$ cat src/rtl/labi_tick_pipe.sv
// Tick-driven x counter with load, feeding a three-stage valid/ready pipeline
// that emits z = x + 2 and drops samples when stage A cannot accept them.
module labi_tick_pipe #(
    parameter int WIDTH  = 32,
    parameter int PERIOD = 7
) (
    input  logic             clk,
    input  logic             rst_n,
    input  logic             en,
    input  logic             load,
    input  logic [WIDTH-1:0] load_val,
    output logic             out_valid,
    input  logic             out_ready,
    output logic [WIDTH-1:0] out_data,
    output logic [WIDTH-1:0] x_cur,
    output logic [7:0]       drop_cnt,
    output logic [31:0]      cycle
);
    localparam int         NSTG    = 3;
    localparam logic [7:0] TC_LAST = 8'(PERIOD - 1);

    logic [7:0]       tc_reg, tc_next;
    logic [WIDTH-1:0] x_reg, x_next;
    logic [7:0]       drop_reg;
    logic [31:0]      cycle_reg;
    logic             tick, update;

    logic [NSTG-1:0]  valid_reg, valid_next;
    logic [WIDTH-1:0] data_reg  [NSTG];
    logic [WIDTH-1:0] data_next [NSTG];
    logic [WIDTH-1:0] src       [NSTG];
    logic [NSTG-1:0]  take, accept, drain_ok;
    logic             accept_a, accept_b, accept_c;

    assign tick   = en && (tc_reg == TC_LAST);
    assign update = load || tick;

    // Load wins over a coinciding tick: x takes load_val and the tick is lost.
    always_comb begin
        tc_next = tc_reg;
        x_next  = x_reg;
        if (load) begin
            x_next  = load_val;
            tc_next = '0;
        end else if (tick) begin
            x_next  = x_reg + WIDTH'(1);
            tc_next = '0;
        end else if (en) begin
            tc_next = tc_reg + 8'd1;
        end
    end

    // Ready chain built from scalars so there is no loop inside one vector.
    assign accept_c = !valid_reg[2] || out_ready;
    assign accept_b = !valid_reg[1] || accept_c;
    assign accept_a = !valid_reg[0] || accept_b;
    assign accept   = {accept_c, accept_b, accept_a};
    assign drain_ok = {out_ready, accept_c, accept_b};

    genvar gi;
    generate
        for (gi = 0; gi < NSTG; gi++) begin : g_stage
            if (gi == 0) begin : g_head
                assign take[gi] = update && accept[gi];
                assign src[gi]  = x_next;
            end else begin : g_body
                assign take[gi] = valid_reg[gi-1] && accept[gi];
                assign src[gi]  = data_reg[gi-1] + WIDTH'(1);
            end
            assign valid_next[gi] = take[gi] | (valid_reg[gi] & ~drain_ok[gi]);
            assign data_next[gi]  = take[gi] ? src[gi] : data_reg[gi];
        end
    endgenerate

    always_ff @(posedge clk or negedge rst_n) begin
        if (!rst_n) begin
            tc_reg    <= '0;
            x_reg     <= '0;
            valid_reg <= '0;
            drop_reg  <= '0;
            cycle_reg <= '0;
            for (int i = 0; i < NSTG; i++) data_reg[i] <= '0;
        end else begin
            tc_reg    <= tc_next;
            x_reg     <= x_next;
            valid_reg <= valid_next;
            cycle_reg <= cycle_reg + 32'd1;
            if (update && !accept_a && drop_reg != 8'hFF)
                drop_reg <= drop_reg + 8'd1;
            for (int i = 0; i < NSTG; i++) data_reg[i] <= data_next[i];
        end
    end

    assign out_valid = valid_reg[NSTG-1];
    assign out_data  = data_reg[NSTG-1];
    assign x_cur     = x_reg;
    assign drop_cnt  = drop_reg;
    assign cycle     = cycle_reg;
endmodule

$ cat config.mk
export PLATFORM = asap7
export DESIGN_NAME = labi_tick_pipe
export DESIGN_NICKNAME = d
export VERILOG_FILES = /design/src/rtl/labi_tick_pipe.sv
export SDC_FILE = /design/constraint.sdc
export NUM_CORES = 1
export LEC_CHECK = 0
export BUFFER_PORTS_ARGS = -buffer_cell BUFx2_ASAP7_75t_R
export CORE_ASPECT_RATIO = 1.25
export CORE_MARGIN = 1.2
export CORE_UTILIZATION = 60
export CORNER = TC
export DETAILED_ROUTE_END_ITERATION = 10
export PLACE_DENSITY = 0.92
export SLEW_MARGIN = 5
export SYNTH_ARGS = -nofsm -noshare
export SYNTH_HDL_FRONTEND = slang
export SYNTH_SLANG_ARGS = --single-unit
$ cat constraint.sdc
# times in ps, capacitances in fF
create_clock -name clk -period 830 [get_ports clk]
set_input_delay 166 -clock clk [delete_from_list [all_inputs] [get_ports clk]]
set_output_delay 166 -clock clk [all_outputs]
set_load 2 [all_outputs]
$ cat asap7_excerpts/config.mk
# From asap7/config.mk (excerpt)
# The design's config.mk overrides what is set with ?=.
export DONT_USE_CELLS          = *x1p*_ASAP7* *xp*_ASAP7*
export DONT_USE_CELLS          += SDF* ICG*
export IO_PLACER_H             ?= M4
export IO_PLACER_V             ?= M5
export MIN_ROUTING_LAYER       ?= M2
export MIN_CLK_ROUTING_LAYER   ?= M4
export MAX_ROUTING_LAYER       ?= M7
$ cat asap7_excerpts/tech.lef
# From asap7/lef/asap7_tech_1x_201209.lef (excerpt)
LAYER M2
  TYPE ROUTING ;
  DIRECTION HORIZONTAL ;
  WIDTH 0.018 ;
  PITCH 0.045 0.036 ;
END M2
LAYER M3
  TYPE ROUTING ;
  DIRECTION VERTICAL ;
  PITCH 0.036 ;
  WIDTH 0.018 ;
END M3
LAYER M4
  TYPE ROUTING ;
  DIRECTION HORIZONTAL ;
  PITCH 0.048 ;
  WIDTH 0.024 ;
END M4
LAYER M5
  TYPE ROUTING ;
  DIRECTION VERTICAL ;
  PITCH 0.048 ;
  WIDTH 0.024 ;
END M5
LAYER M6
  TYPE ROUTING ;
  DIRECTION HORIZONTAL ;
  PITCH 0.064 ;
  WIDTH 0.032 ;
END M6
LAYER M7
  TYPE ROUTING ;
  DIRECTION VERTICAL ;
  PITCH 0.064 ;
  WIDTH 0.032 ;
  TYPE ROUTING ;
  DIRECTION VERTICAL ;
END M7
# From asap7/lef/asap7sc7p5t_28_R_1x_220121a.lef (excerpt)
SITE asap7sc7p5t
  CLASS CORE ;
  SIZE 0.054 BY 0.270 ;
END asap7sc7p5t
$ cat asap7_excerpts/setRC.tcl
# From asap7/setRC.tcl (excerpt)
# Resistance in kohm and capacitance in fF, per um of wire. Final timing uses extracted values instead.
set_layer_rc -layer M2 -resistance 4.62311E-02 -capacitance 1.84542E-01
set_layer_rc -layer M3 -resistance 3.63251E-02 -capacitance 1.53955E-01
set_layer_rc -layer M4 -resistance 2.03083E-02 -capacitance 1.89434E-01
set_layer_rc -layer M5 -resistance 1.93005E-02 -capacitance 1.71593E-01
set_layer_rc -layer M6 -resistance 1.18619E-02 -capacitance 1.76146E-01
set_layer_rc -layer M7 -resistance 1.25311E-02 -capacitance 1.47030E-01
set_wire_rc -signal -resistance 3.23151E-02 -capacitance 1.73323E-01
set_wire_rc -clock -resistance 5.13971E-02 -capacitance 1.44549E-01
$ cat asap7_excerpts/cells.lib
/* An excerpt, not the whole library; the values are those that the flow read. Cells: for some kinds
   of gate, the type with the most instances after synthesis of the first run. Some cells of the
   worst setup path after layout of the first run are included. Delay tables are given for some arcs
   of that path, cut to the rows and columns near its slews and loads. Of an arc's conditions, only
   those that set its delay on the path are kept. Units and nominal conditions, the same in each
   file, are given once. Other cells, attributes and tables are omitted. */
/* asap7/lib/NLDM/asap7sc7p5t_AO_RVT_TT_nldm_211120.lib.gz */
library (asap7sc7p5t_AO_RVT_TT_nldm_211120) {
  delay_model : table_lookup;
  capacitive_load_unit (1,ff);
  leakage_power_unit : "1pW";
  time_unit : "1ps";
  voltage_unit : "1V";
  nom_temperature : 25;
  nom_voltage : 0.7;
  operating_conditions (PVT_0P7V_25C) {
    process : 1;
    temperature : 25;
    voltage : 0.7;
  }
  cell (AO21x1_ASAP7_75t_R) {
    area : 0.08748;
    leakage_power () {
      value : 121.333;
    }
    pin (Y) {
      direction : output;
      function : "(A1 * A2) + (B)";
      max_capacitance : 46.08;
    }
    pin (A1) {
      direction : input;
      capacitance : 0.556025;
    }
    pin (A2) {
      direction : input;
      capacitance : 0.57002;
    }
    pin (B) {
      direction : input;
      capacitance : 0.570737;
    }
  }
}
/* asap7/lib/NLDM/asap7sc7p5t_INVBUF_RVT_TT_nldm_220122.lib.gz */
library (asap7sc7p5t_INVBUF_RVT_TT_nldm_211120) {
  lu_table_template (delay_template_7x7_x1) {
    variable_1 : input_net_transition;
    variable_2 : total_output_net_capacitance;
  }
  cell (BUFx2_ASAP7_75t_R) {
    area : 0.0729;
    leakage_power () {
      value : 136.426;
    }
    pin (Y) {
      direction : output;
      function : "A";
      max_capacitance : 92.16;
    }
    pin (A) {
      direction : input;
      capacitance : 0.534279;
    }
  }
  cell (BUFx3_ASAP7_75t_R) {
    area : 0.08748;
    pin (Y) {
      direction : output;
      function : "A";
      max_capacitance : 92.16;
      timing () {
        related_pin : "A";
        timing_sense : positive_unate;
        timing_type : combinational;
        cell_fall (delay_template_7x7_x1) {
          index_1 ("10, 20");
          index_2 ("23.04, 46.08, 92.16");
          values ( \
            "43.6936, 68.7655, 118.733", \
            "47.1618, 72.2073, 122.171" \
          );
        }
      }
    }
    pin (A) {
      direction : input;
      capacitance : 0.62959;
    }
  }
  cell (INVx1_ASAP7_75t_R) {
    area : 0.04374;
    leakage_power () {
      value : 51.1588;
    }
    pin (Y) {
      direction : output;
      function : "!A";
      max_capacitance : 46.08;
    }
    pin (A) {
      direction : input;
      capacitance : 0.619928;
    }
  }
}
/* asap7/lib/NLDM/asap7sc7p5t_OA_RVT_TT_nldm_211120.lib.gz */
library (asap7sc7p5t_OA_RVT_TT_nldm_211120) {
  lu_table_template (delay_template_7x7_x1) {
    variable_1 : input_net_transition;
    variable_2 : total_output_net_capacitance;
  }
  cell (OA21x2_ASAP7_75t_R) {
    area : 0.10206;
    pin (Y) {
      direction : output;
      function : "(A1 * B) + (A2 * B)";
      max_capacitance : 92.16;
      timing () {
        related_pin : "B";
        timing_sense : positive_unate;
        timing_type : combinational;
        when : "(A1 * !A2)";
        cell_rise (delay_template_7x7_x1) {
          index_1 ("20, 40, 80");
          index_2 ("1.44, 2.88, 5.76");
          values ( \
            "25.2324, 28.9025, 35.2839", \
            "29.2952, 33.0099, 39.4472", \
            "35.3927, 39.2085, 45.718" \
          );
        }
      }
    }
    pin (A1) {
      direction : input;
      capacitance : 0.554684;
    }
    pin (A2) {
      direction : input;
      capacitance : 0.584891;
    }
    pin (B) {
      direction : input;
      capacitance : 0.572654;
    }
  }
}
/* asap7/lib/NLDM/asap7sc7p5t_SEQ_RVT_TT_nldm_220123.lib */
library (asap7sc7p5t_SEQ_RVT_TT_nldm_220123) {
  cell (DFFASRHQNx1_ASAP7_75t_R) {
    area : 0.37908;
    leakage_power () {
      value : 288.555;
    }
    pin (QN) {
      direction : output;
      function : "IQN";
      max_capacitance : 46.08;
    }
    pin (CLK) {
      direction : input;
      capacitance : 0.462899;
    }
    pin (D) {
      direction : input;
      capacitance : 0.561679;
    }
    pin (RESETN) {
      direction : input;
      capacitance : 0.73979;
    }
    pin (SETN) {
      direction : input;
      capacitance : 1.07945;
    }
    ff (IQN,IQNN) {
      clear : "!SETN";
      clocked_on : "CLK";
      next_state : "!D";
      preset : "!RESETN";
    }
  }
}
/* asap7/lib/NLDM/asap7sc7p5t_SIMPLE_RVT_TT_nldm_211120.lib.gz */
library (asap7sc7p5t_SIMPLE_RVT_TT_nldm_211120) {
  lu_table_template (delay_template_7x7_x1) {
    variable_1 : input_net_transition;
    variable_2 : total_output_net_capacitance;
  }
  cell (NAND2x1_ASAP7_75t_R) {
    area : 0.08748;
    pin (Y) {
      direction : output;
      function : "(!A) + (!B)";
      max_capacitance : 46.08;
      timing () {
        related_pin : "B";
        timing_sense : negative_unate;
        timing_type : combinational;
        cell_rise (delay_template_7x7_x1) {
          index_1 ("160, 320");
          index_2 ("0.72, 1.44, 2.88");
          values ( \
            "33.4962, 42.2914, 56.0224", \
            "47.5216, 58.9688, 78.0247" \
          );
        }
      }
    }
    pin (A) {
      direction : input;
      capacitance : 0.990183;
    }
    pin (B) {
      direction : input;
      capacitance : 0.990331;
    }
  }
  cell (NOR2x1_ASAP7_75t_R) {
    area : 0.08748;
    pin (Y) {
      direction : output;
      function : "(!A * !B)";
      max_capacitance : 46.08;
      timing () {
        related_pin : "A";
        timing_sense : negative_unate;
        timing_type : combinational;
        cell_fall (delay_template_7x7_x1) {
          index_1 ("80, 160");
          index_2 ("1.44, 2.88, 5.76, 11.52");
          values ( \
            "29.4085, 37.7984, 50.833, 71.2877", \
            "39.8485, 51.2644, 69.1063, 96.1583" \
          );
        }
      }
    }
    pin (A) {
      direction : input;
      capacitance : 1.00136;
    }
    pin (B) {
      direction : input;
      capacitance : 1.01718;
    }
  }
  cell (OR2x2_ASAP7_75t_R) {
    area : 0.08748;
    pin (Y) {
      direction : output;
      function : "(A) + (B)";
      max_capacitance : 92.16;
      timing () {
        related_pin : "B";
        timing_sense : positive_unate;
        timing_type : combinational;
        cell_fall (delay_template_7x7_x1) {
          index_1 ("40, 80");
          index_2 ("1.44, 2.88");
          values ( \
            "33.2661, 36.7419", \
            "41.655, 45.286" \
          );
        }
      }
    }
    pin (A) {
      direction : input;
      capacitance : 0.506717;
    }
    pin (B) {
      direction : input;
      capacitance : 0.520764;
    }
  }
  cell (OR3x1_ASAP7_75t_R) {
    area : 0.08748;
    leakage_power () {
      value : 98.7865;
    }
    pin (Y) {
      direction : output;
      function : "(A) + (B) + (C)";
      max_capacitance : 46.08;
    }
    pin (A) {
      direction : input;
      capacitance : 0.591509;
    }
    pin (B) {
      direction : input;
      capacitance : 0.553062;
    }
    pin (C) {
      direction : input;
      capacitance : 0.553348;
    }
  }
}
Word-level counts from Yosys, hierarchy flattened
Cells that the tools add are included.

word-level totals
  bits in registers = 179
  logic and storage cells = 45

operators by class
  $add $sub $neg = 6
  eq/ne operators = 2
  multiplexer cells = 5
  bitwise operators = 9
  reduce and logical (&&, ||, !) cells = 15

operators by type and width
  cell                     number
  $add A32 B1 Y32 const B  4
  $mux W32                 2
  $mux W8                  3
  $add A8 B1 Y8 const B    2
  $eq A8 B3 Y1 const B     1
  $ne A8 B8 Y1 const B     1
  $logic_and A1 B1 Y1      6
  $logic_not A1 Y1         4
  $logic_or A1 B1 Y1       4
  $and A1 B1 Y1            3
  $not A1 Y1               3
  $or A1 B1 Y1             3
  $reduce_bool A3 Y1       1

Depth between registers and ports, before layout
Gate-level depths: netlist of the first run.

  word-level depth = 7
  gate-level depth with buffers = 9
  mapped depth without buffers = 6

Worst setup path after synthesis of the first run
OpenSTA, ideal clock, no wires.

  kind = input-to-reg
  start point = input port en
  end point = register data_reg[76] (netlist bit)
  arrival = 416.1 ps
  required time = 811.2 ps
  setup slack = 395.0 ps
  stages = 8
  cells stage by stage = BUFx2 AND5x1 NOR2x1 OR2x2 BUFx2 BUFx2 NAND2x1 OA21x2

between the ends
  word-level cells in the longest chain between the ends = 3
  elaborated cells between the ends (all ways) = 5

RTL lines
  what                                                    RTL line  text
  start, declared                                         9         input logic en,
  $logic_and A1 B1 Y1 *                                   35        assign tick = en && (tc_reg == TC_LAST);
  $mux W32 / $logic_or A1 B1 Y1 (equally long branches)   45, 36
  $mux W32 / $logic_and A1 B1 Y1 (equally long branches)  42, 64
  end, declared                                           29        logic [WIDTH-1:0] data_reg [NSTG];

Mark *: on every way between the ends. The rest lies on a longest branch, timed or not.
A chain may end at the register's enable or synchronous reset.

Final worst setup path of the first run
  start point = input port load
  end point = register data_reg[73] (netlist bit)

between the ends
  word-level cells in the longest chain between the ends = 2
  elaborated cells between the ends (all ways) = 3

RTL lines
  what                 RTL line  text
  start, declared      10        input logic load,
  $logic_or A1 B1 Y1   36        assign update = load || tick;
  $logic_and A1 B1 Y1  64        assign take[gi] = update && accept[gi];

Several ways; a longest one is shown, not always the timed one.

The excerpt's cells in the synthesized netlist of the first run
instances and area
  cell type         number  area of all instances (um2)
  DFFASRHQNx1       179     67.855
  INVx1             116     5.074
  AO21x1            86      7.523
  BUFx2             70      5.103
  OR3x1             65      5.686
  NAND2x1           49      4.287
  NOR2x1            43      3.762
  OA21x2            41      4.184
  OR2x2             36      3.149
  BUFx3             4       0.350
  other types (19)  298     36.173
  all cells         987     143.146

Worst setup path after layout of the first run, arc by arc
With extracted wires. A load is pins plus wire; the timer also models wire resistance, so a delay can differ from the table's value at that load.

start of the path
  kind = input-to-reg
  arrival at the input port = 166.0 ps

arc by arc
  cell type  pins    transitions   input wire delay (ps)  input transition (ps)  output load (fF)  cell delay (ps)
  BUFx2      A -> Y  rise -> rise  0.0                    0.1                    29.03             67.2
  NOR2x1     A -> Y  rise -> fall  6.7                    142.3                  4.16              55.5
  OR2x2      B -> Y  fall -> fall  0.5                    62.9                   0.84              36.6
  BUFx3      A -> Y  fall -> fall  0.1                    10.8                   56.57             57.1
  NAND2x1    B -> Y  fall -> rise  42.8                   195.1                  0.66              35.7
  OA21x2     B -> Y  rise -> rise  0.0                    38.5                   0.68              27.0

end of the path
  arrival = 495.3 ps
  required time = 889.0 ps
  setup slack = 393.7 ps

==> results of run 1 <==
how the worst min path moves through the flow:
stage,end,cells past startpoint,startpoint
3_5_place_dp,cycle[0]$_DFF_PN0_,0,cycle[0]$_DFF_PN0_
6_report,out_data[27]$_DFFE_PN0P_,1,out_data[27]$_DFFE_PN0P_
2_1_floorplan,out_data[27]$_DFFE_PN0P_,1,out_data[27]$_DFFE_PN0P_
4_1_cts,out_data[27]$_DFFE_PN0P_,1,out_data[27]$_DFFE_PN0P_
3_3_place_gp,cycle[0]$_DFF_PN0_,0,cycle[0]$_DFF_PN0_
5_1_grt,out_data[27]$_DFFE_PN0P_,1,out_data[27]$_DFFE_PN0P_
per-layer routing:
metal | part of all wire | up-vias | GRT usage | wire length (um)
M6 | 0 | 0 | 0 | 0
M4 | 0.097 | 94 | 0.0227 | 239
M1 | - | 3581 | - | -
M2 | 0.35 | 5079 | 0.214 | 866
M5 | 0.032 | 0 | 0.0235 | 78
M3 | 0.52 | 567 | 0.200 | 1290
M7 | 0 | - | 0 | 0
layout make-up:
| cell class | instances | share of cell area |
|---|---|---|
| tie cells | 179 | 0.0474 |
| clock inverters | 11 | 0.00574 |
| inverters | 116 | 0.0307 |
| flip-flops and latches | 179 | 0.411 |
| well taps | 126 | 0.0222 |
| repair buffers | 147 | 0.0681 |
| clock buffers | 20 | 0.0233 |
| multi-input cells | 617 | 0.392 |
synthesized netlist by cell type, drive strengths merged, types with 2 or more instances:
library cell and number:
OAI22 3, OR2 36, OA21 41, XOR2 33
NOR2 43, AND2 55, AO31 3, DFFASRHQN 179
INV 116, OR5 18, AND4 4, XNOR2 58
BUF 74, OR3 65, OA211 2, AND3 30
NOR3 2, AOI21 2, OR4 46, OAI21 37
NAND2 49, AO21 86
stage by stage:
step	setup WS [ps]	utilization	cell area, um^2	cells
after detailed placement	328	0.683	160	1363
final	394	0.705	165	1395
after floorplan	395	-	151	1165
after CTS	411	0.703	165	1394
after global placement	340	0.683	160	1363
after global routing	391	0.705	165	1395
worst max-delay path, cell delays in order:
cell and delay (ps):
BUFx2 67, NOR2x1 56, OR2x2 37, BUFx3 57
NAND2x1 36, OA21x2 27
power breakdown:
part	internal, mW	total (mW)	switching [mW]
Combinational	0.0985	0.188	0.0896
Sequential	0.258	0.302	0.0442
Clock	0.102	0.197	0.0951
Total	0.458	0.687	0.229
cell families (layout without fill, tap and decap cells):
family | count (synthesis) | in the layout
compound gates | 177 | 177
xor+xnor | 91 | 91
simple gates | 349 | 349
buf+inv | 190 | 294
flops | 179 | 179
other cells | 1 | 179
==> impl_metrics.tcl, run 1 <==
set metrics [dict create \
    dieHeight_um 19.7 \
    rsz0062_at_grt "false" \
    boundaryPins 142 \
    startpoint_type "input port" \
    seqCellArea_um2 67.9 \
    initial_core_util 0.611 \
    drc_errors 0 \
    yosys.area_share.simple 0.223 \
    reg2reg_to "data_reg[73]$_DFFE_PN0P_" \
    ys_warn_count 1 \
    cts.reportedPaths.clkPinSlew_ps 16 \
    p_leak_nw 111 \
    drt-vias-per-instance 6.68 \
    die-width_um 16.2 \
    final_cell_mix "DFFASRHQNx1 (179), TIEHIx1 (179), BUFx2 (141), INVx1 (116), AO21x1 (86)" \
    relSlewSlack 0.292 \
    hpwl_um 1860 \
    insertion_delay_ps 85 \
    cts.repair.resized 0 \
    layout-drive-gt1-share 0.318 \
    cts_hold_buf 0 \
    tns_ps 0 \
    ir_drop_mv 1.96 \
    timing.hold.ws_ps 58.1 \
    maxCapViolCount 0 \
    ys_async_sr_fraction 1.00 \
    seq_area_frac_synth 0.474 \
    cts_setup_buffers 0 \
    worst_pin_slew_ps 226 \
    r2r_cells 7 \
    finalMaxSlewViolations 0 \
    multi_input_area_um2 64.7 \
    worstSetupPathType "in -> reg" \
    cp-endpoint "data_reg[73]$_DFFE_PN0P_" \
    clock_path_buffers 2 \
    synth_cells 987 \
    yosysUniqueCellTypes 29 \
    dieArea_um2 319 \
    synth_top_area_share 0.474 \
    syn_area_um2 143 \
    n_antenna_cell 0 \
    synth_compound_area_frac 0.127 \
    nFillCells 1126 \
    r2r-start "tc_reg[5]$_DFFE_PN0P_" \
    grt_overflow 0 \
    final_net_count 1294 \
    cts_buffers 17 \
    clock_skew_ps 6.11 \
    cts_root_buf "BUFx4" \
    cp-startpoint "load" \
    fin_crit_sh 0.526 \
    endpoint_kind "flop" \
    power_uw 687 \
    power_density_nw_per_um2 4160 \
    synth_fa_ha_area_frac 0 \
    drt_first_pass_iters 4 \
    finalCriticalPeriod_ps 436 \
    drt_iter0_drc 186 \
    wl_per_cell_um 1.77 \
    gp_routability_congestion 0.551 \
    num_vias 9321 \
    rrSetupSlack_ps 396 \
    clock-sinks 179 \
    grt_util_all_layers 0.0942 \
    io_buffer_count 141 \
    grt_start_max_net_pins 130 \
    grt_pass1_wl_um 4030 \
    hold_viol 0 \
    critPathMaxFanout 63 \
    synth_top_area_cell "DFFASRHQNx1" \
    core_um2 234 \
    worstPathRequired_ps 889 \
    grt_pass1_vias 8453 \
    ant_nets 0 \
    cts_tree "built" \
    area_growth_pct 15.4 \
    synthTopCellsByArea "DFFASRHQNx1 (47%), XNOR2x2 (6.3%), AO21x1 (5.3%)" \
    synthXorXnorAreaFrac 0.102 \
    setup_viol 0 \
    synth_comb_area_leader "simple AND/OR/NAND/NOR gates" \
    h-tree-depth 4 \
    largest_reg_flops 64 \
    drt-total-wl_um 2470 \
    synth_ff_type "DFFASRHQNx1" \
    timing.fmax_ghz 2.29 \
    synth_seq_cells 179 \
    num_rows 63 \
    hold_path_class "reg -> reg" \
    synth.avg_cell_area_um2 0.145 \
    worst-endpoint-arrival_ps 495 \
    status "completed" \
]
Power figures use the tool's default switching activity.
==> run 2, diff against run 1 <==
--- a/config.mk
+++ b/config.mk
@@ -8,10 +8,10 @@
 export BUFFER_PORTS_ARGS = -buffer_cell BUFx2_ASAP7_75t_R
 export CORE_ASPECT_RATIO = 1.25
 export CORE_MARGIN = 1.2
-export CORE_UTILIZATION = 60
+export CORE_UTILIZATION = 59
 export CORNER = TC
 export DETAILED_ROUTE_END_ITERATION = 10
-export PLACE_DENSITY = 0.92
+export PLACE_DENSITY = 0.9
 export SLEW_MARGIN = 5
 export SYNTH_ARGS = -nofsm -noshare
 export SYNTH_HDL_FRONTEND = slang
==> constraint.sdc (replaced) <==
# times in ps, capacitances in fF
create_clock -name clk -period 440 [get_ports clk]
set_input_delay 88 -clock clk [delete_from_list [all_inputs] [get_ports clk]]
set_output_delay 88 -clock clk [all_outputs]
set_load 2 [all_outputs]
==> impl_metrics.tcl, run 2 (synthesis results as in run 1) <==
set metrics [dict create \
    grt_overflow 0 \
    cts_hold_buf 0 \
    clock_skew_ps 6.89 \
    ir_drop_mv 3.34 \
    grt_start_max_net_pins 88 \
    hold_path_class "in -> reg" \
    rsz0062_at_grt "false" \
    worst-endpoint-arrival_ps 448 \
    status "completed" \
    cts_buffers 17 \
    placed_cells 1374 \
    worstPathRequired_ps 506 \
    p_comb_frac 0.268 \
    clock-sinks 179 \
    p_seq_frac 0.428 \
    insertion_delay_ps 86 \
    p_switching_uw 435 \
    dieHeight_um 19.8 \
    boundaryPins 142 \
    cts.repair.resized 0 \
    gp_routability_congestion 0.564 \
    power_density_nw_per_um2 7990 \
    initial_core_util 0.606 \
    hpwl_um 1940 \
    cts_setup_buffers 0 \
    cts.reportedPaths.clkPinSlew_ps 18 \
    drt_iter0_drc 217 \
    timing.fmax_ghz 2.62 \
    final_net_count 1304 \
    wl_per_cell_um 1.83 \
    grt_pass1_vias 8421 \
    ant_nets 0 \
    finalMaxSlewViolations 0 \
    p_int_uw 896 \
    setup_viol 0 \
    cts_tree "built" \
    largest_reg_flops 64 \
    finalCriticalPeriod_ps 382 \
    startpoint_type "flop" \
    core_um2 236 \
    num_vias 9503 \
    worst_pin_slew_ps 180 \
    sw_frac_of_total 0.327 \
    dieArea_um2 324 \
    cts_root_buf "BUFx4" \
    grt_util_all_layers 0.0969 \
    drc_errors 0 \
    endpoint_kind "flop" \
    layout-drive-gt1-share 0.324 \
    critPathMaxFanout 20 \
    n_antenna_cell 0 \
    timing.hold.ws_ps 15.5 \
    maxCapViolCount 0 \
    area_growth_pct 16.4 \
    relSlewSlack 0.439 \
    drt-vias-per-instance 6.76 \
    io_buffer_count 141 \
    drt-total-wl_um 2570 \
    clkPwrFrac 0.304 \
    final_cell_mix "DFFASRHQNx1 (179), TIEHIx1 (179), BUFx2 (141), INVx1 (116), AO21x1 (86)" \
    fin_crit_sh 0.868 \
    final_cells 1406 \
    worstSetupPathType "reg -> reg" \
    die-width_um 16.3 \
    p_leak_nw 113 \
    h-tree-depth 4 \
    num_rows 63 \
    tns_ps 0 \
    hold_viol 0 \
    drt_first_pass_iters 4 \
    grt_pass1_wl_um 4130 \
    clock_path_buffers 2 \
]
==> run 2: changes by cell type in the layout (fill, tap and decap cells not counted) <==
cell    delta
BUFx10     +3
BUFx24     -1
BUFx3      +7
BUFx6f     +3
BUFx8      +2
INVx3      -4
INVx4      -1
INVx5      +3
INVx6      -1
==> run 2: cell type report <==
type	count	area [um^2]
clock inverters	8	0.758
inverters	116	5.07
multi-input cells	617	64.7
tie cells	179	7.83
repair buffers	157	12.1
flip-flops and latches	179	67.9
fillers	1180	69.5
clock buffers	24	4.61
well taps	126	3.67
==> run 2: layer usage <==
metal | GRT usage | wire length [um]
M2 | 0.227 | 887
M3 | 0.199 | 1310
M4 | 0.0262 | 284
M5 | 0.0226 | 88
M6 | 0 | 0
M7 | 0 | 0
==> run 2: final timing paths <==
kind	from	end	slack [ps]	cells after the start
max	tc_reg[5]$_DFFE_PN0P_	data_reg[88]$_DFFE_PN0P_	58	7
min	out_ready	valid_reg[2]$_DFF_PN0_	15	2
max reg2reg	tc_reg[5]$_DFFE_PN0P_	data_reg[88]$_DFFE_PN0P_	58	7
min in group asynchronous	rst_n	cycle[23]$_DFF_PN0_	22	1
min reg2reg	out_data[27]$_DFFE_PN0P_	out_data[27]$_DFFE_PN0P_	59	1
max in group asynchronous	rst_n	data_reg[64]$_DFFE_PN0P_	265	2
==> run 2: stage by stage <==
stage	util	power [mW]	setup slack, ps	area [um^2]
floorplan	-	0.872	75.3	151
global placement	0.683	0.930	59.2	161
detailed placement	0.683	0.936	56.4	161
CTS	0.706	1.34	60.0	167
global route	0.706	1.38	47.7	167
finish	0.706	1.33	58.2	167
==> run 2: power by group through the flow <==
stage | clock [mW] | combinational, mW | sequential [mW]
5_1_grt | 0.423 | 0.377 | 0.576
6_report | 0.404 | 0.357 | 0.570
3_3_place_gp | 0 | 0.354 | 0.576
4_1_cts | 0.407 | 0.360 | 0.569
3_5_place_dp | 0 | 0.358 | 0.578
2_1_floorplan | 0 | 0.310 | 0.562
==> run 2: critical path, cell delays in order (launching register included) <==
cell,delay (ps)
DFFASRHQNx1,71
AND3x1,46
AND5x1,66
NOR2x1,22
OR2x2,56
BUFx6f,44
NAND2x1,17
OA21x2,24
==> run 3, diff against run 2 <==
==> config.mk (replaced) <==
export PLATFORM = asap7
export DESIGN_NAME = labi_tick_pipe
export DESIGN_NICKNAME = d
export VERILOG_FILES = /design/src/rtl/labi_tick_pipe.sv
export SDC_FILE = /design/constraint.sdc
export NUM_CORES = 1
export LEC_CHECK = 0
export CORE_ASPECT_RATIO = 0.5
export CORE_MARGIN = 1.2
export CORE_UTILIZATION = 60
export CORNER = TC
export DETAILED_ROUTE_END_ITERATION = 10
export DONT_BUFFER_PORTS = 1
export PLACE_DENSITY = 0.86
export SKIP_CTS_REPAIR_TIMING = 1
export SLEW_MARGIN = 5
export SYNTH_ARGS = -nofsm -noshare
export SYNTH_HDL_FRONTEND = slang
export SYNTH_SLANG_ARGS = --single-unit
==> impl_metrics.tcl, run 3 (synthesis results as in run 1) <==
set metrics [dict create \
    status "completed" \
    drt-vias-per-instance 7.59 \
    timing.fmax_ghz 2.54 \
    drt-total-wl_um 2730 \
    worstPathRequired_ps 500 \
    ir_drop_mv 5.66 \
    clock-sinks 179 \
    fin_crit_sh 0.895 \
    cts_tree "built" \
    worstPathCellList "OR5x1 > OR3x1 > OR3x1 > OR4x1 > XOR2x2 > AO21x1" \
    dieArea_um2 323 \
    num_rows 39 \
    cp_slowest_cell "DFFASRHQNx1" \
    drt_iter0_drc 286 \
    final_cell_mix "DFFASRHQNx1 (179), TIEHIx1 (179), INVx1 (116), AO21x1 (86), OR3x1 (65)" \
    drt_first_pass_iters 4 \
    post_dp_cell_area_um2 149 \
    maxCapViolCount 0 \
    layout-drive-gt1-share 0.239 \
    finalMaxSlewViolations 0 \
    hold_path_class "in -> reg" \
    grt_overflow 0 \
    h-tree-depth 4 \
    power_density_nw_per_um2 8980 \
    grt_start_max_net_pins 180 \
    fin_ws_ps 46.1 \
    hpwl_um 2030 \
    final_net_count 1161 \
    cts_root_buf "BUFx8" \
    cts.reportedPaths.clkPinSlew_ps 14 \
    finalCriticalPeriod_ps 394 \
    hold_viol 0 \
    p_leak_nw 104 \
    grt_pass1_wl_um 4220 \
    tns_ps 0 \
    endpoint_kind "flop" \
    ant_nets 0 \
    rsz0062_at_grt "false" \
    insertion_delay_ps 80 \
    area_growth_pct 9.47 \
    grt_util_all_layers 0.101 \
    relSlewSlack 0.296 \
    dpl_worst_slack_ps 47.0 \
    timing.hold.ws_ps 9.22 \
    max_stage_delay_ps 81 \
    wl_per_cell_um 2.24 \
    initial_core_util 0.625 \
    setup_viol 0 \
    worst-endpoint-arrival_ps 454 \
    final_util 0.684 \
    worstSetupPathType "reg -> reg" \
    die-width_um 24.2 \
    worst_pin_slew_ps 225 \
    gp_routability_congestion 0.566 \
    n_antenna_cell 0 \
    fin_area_um2 157 \
    largest_reg_flops 64 \
    io_buffer_count 0 \
    boundaryPins 142 \
    cts_buffers 17 \
    dieHeight_um 13.3 \
    clock_skew_ps 8.19 \
    startpoint_type "flop" \
    core_um2 229 \
    num_vias 9210 \
    clock_path_buffers 2 \
    drc_errors 0 \
    cpMostUsedCell "OR3x1" \
    grt_pass1_vias 8024 \
    critPathMaxFanout 9 \
]
[run 3: cell types whose count changed in the layout (fill, tap and decap cells not counted), sizes merged]
| cell | delta |
|---|---|
| INV | -3 |
| BUF | -141 |
[run 3: path summary, 6_finish.rpt]
| path | start | end | slack [ps] | cells after the start |
|---|---|---|---|---|
| setup / recovery | data_reg[32]$_DFFE_PN0P_ | out_data[28]$_DFFE_PN0P_ | 46 | 6 |
| hold / removal | load_val[30] | x_cur[30]$_DFF_PN0_ | 9 | 2 |
| max in group asynchronous | rst_n | data_reg[66]$_DFFE_PN0P_ | 338 | 1 |
| min in group asynchronous | rst_n | data_reg[88]$_DFFE_PN0P_ | 11 | 1 |
| setup reg to reg | data_reg[32]$_DFFE_PN0P_ | out_data[28]$_DFFE_PN0P_ | 46 | 6 |
| hold reg to reg | out_data[27]$_DFFE_PN0P_ | out_data[27]$_DFFE_PN0P_ | 61 | 1 |
[run 3: power breakdown]
part / switching [mW] / internal [mW] / total (mW) / leakage, nW
clock network: 0.194 / 0.326 / 0.520 / 11.0
logic: 0.163 / 0.150 / 0.314 / 62.6
registers: 0.0868 / 0.488 / 0.574 / 30.3
[run 3: area by class of cell]
type | count | area, um^2
fill | 1058 | 72.4
sequential | 179 | 67.9
multi-input combinational | 617 | 64.7
tie | 179 | 7.83
clock buffer | 26 | 6.79
inverter | 116 | 5.07
tap | 78 | 2.27
timing repair buffer | 14 | 1.72
clock inverter | 5 | 0.437
[run 3: critical path: cells and delay by family, from the launching register on]
kind,cells,cell delay (ps)
and+or+nand+nor,4,236
xor gates and xnor gates,1,38
DFF,1,81
AOI/OAI and AO/OA,1,19
[run 3: routing by layer]
metal	wire (um)	up-vias	global-route usage
M1	-	3314	-
M2	968	5046	0.246
M3	1240	734	0.185
M4	418	116	0.0415
M5	100	0	0.0288
M6	0	0	0
M7	0	-	0
[run 3: per-stage QoR]
step	instances	total power, mW
floorplan	1165	0.872
global placement	1180	0.876
detailed placement	1180	0.884
CTS	1211	1.40
global route	1214	1.45
finish	1214	1.41
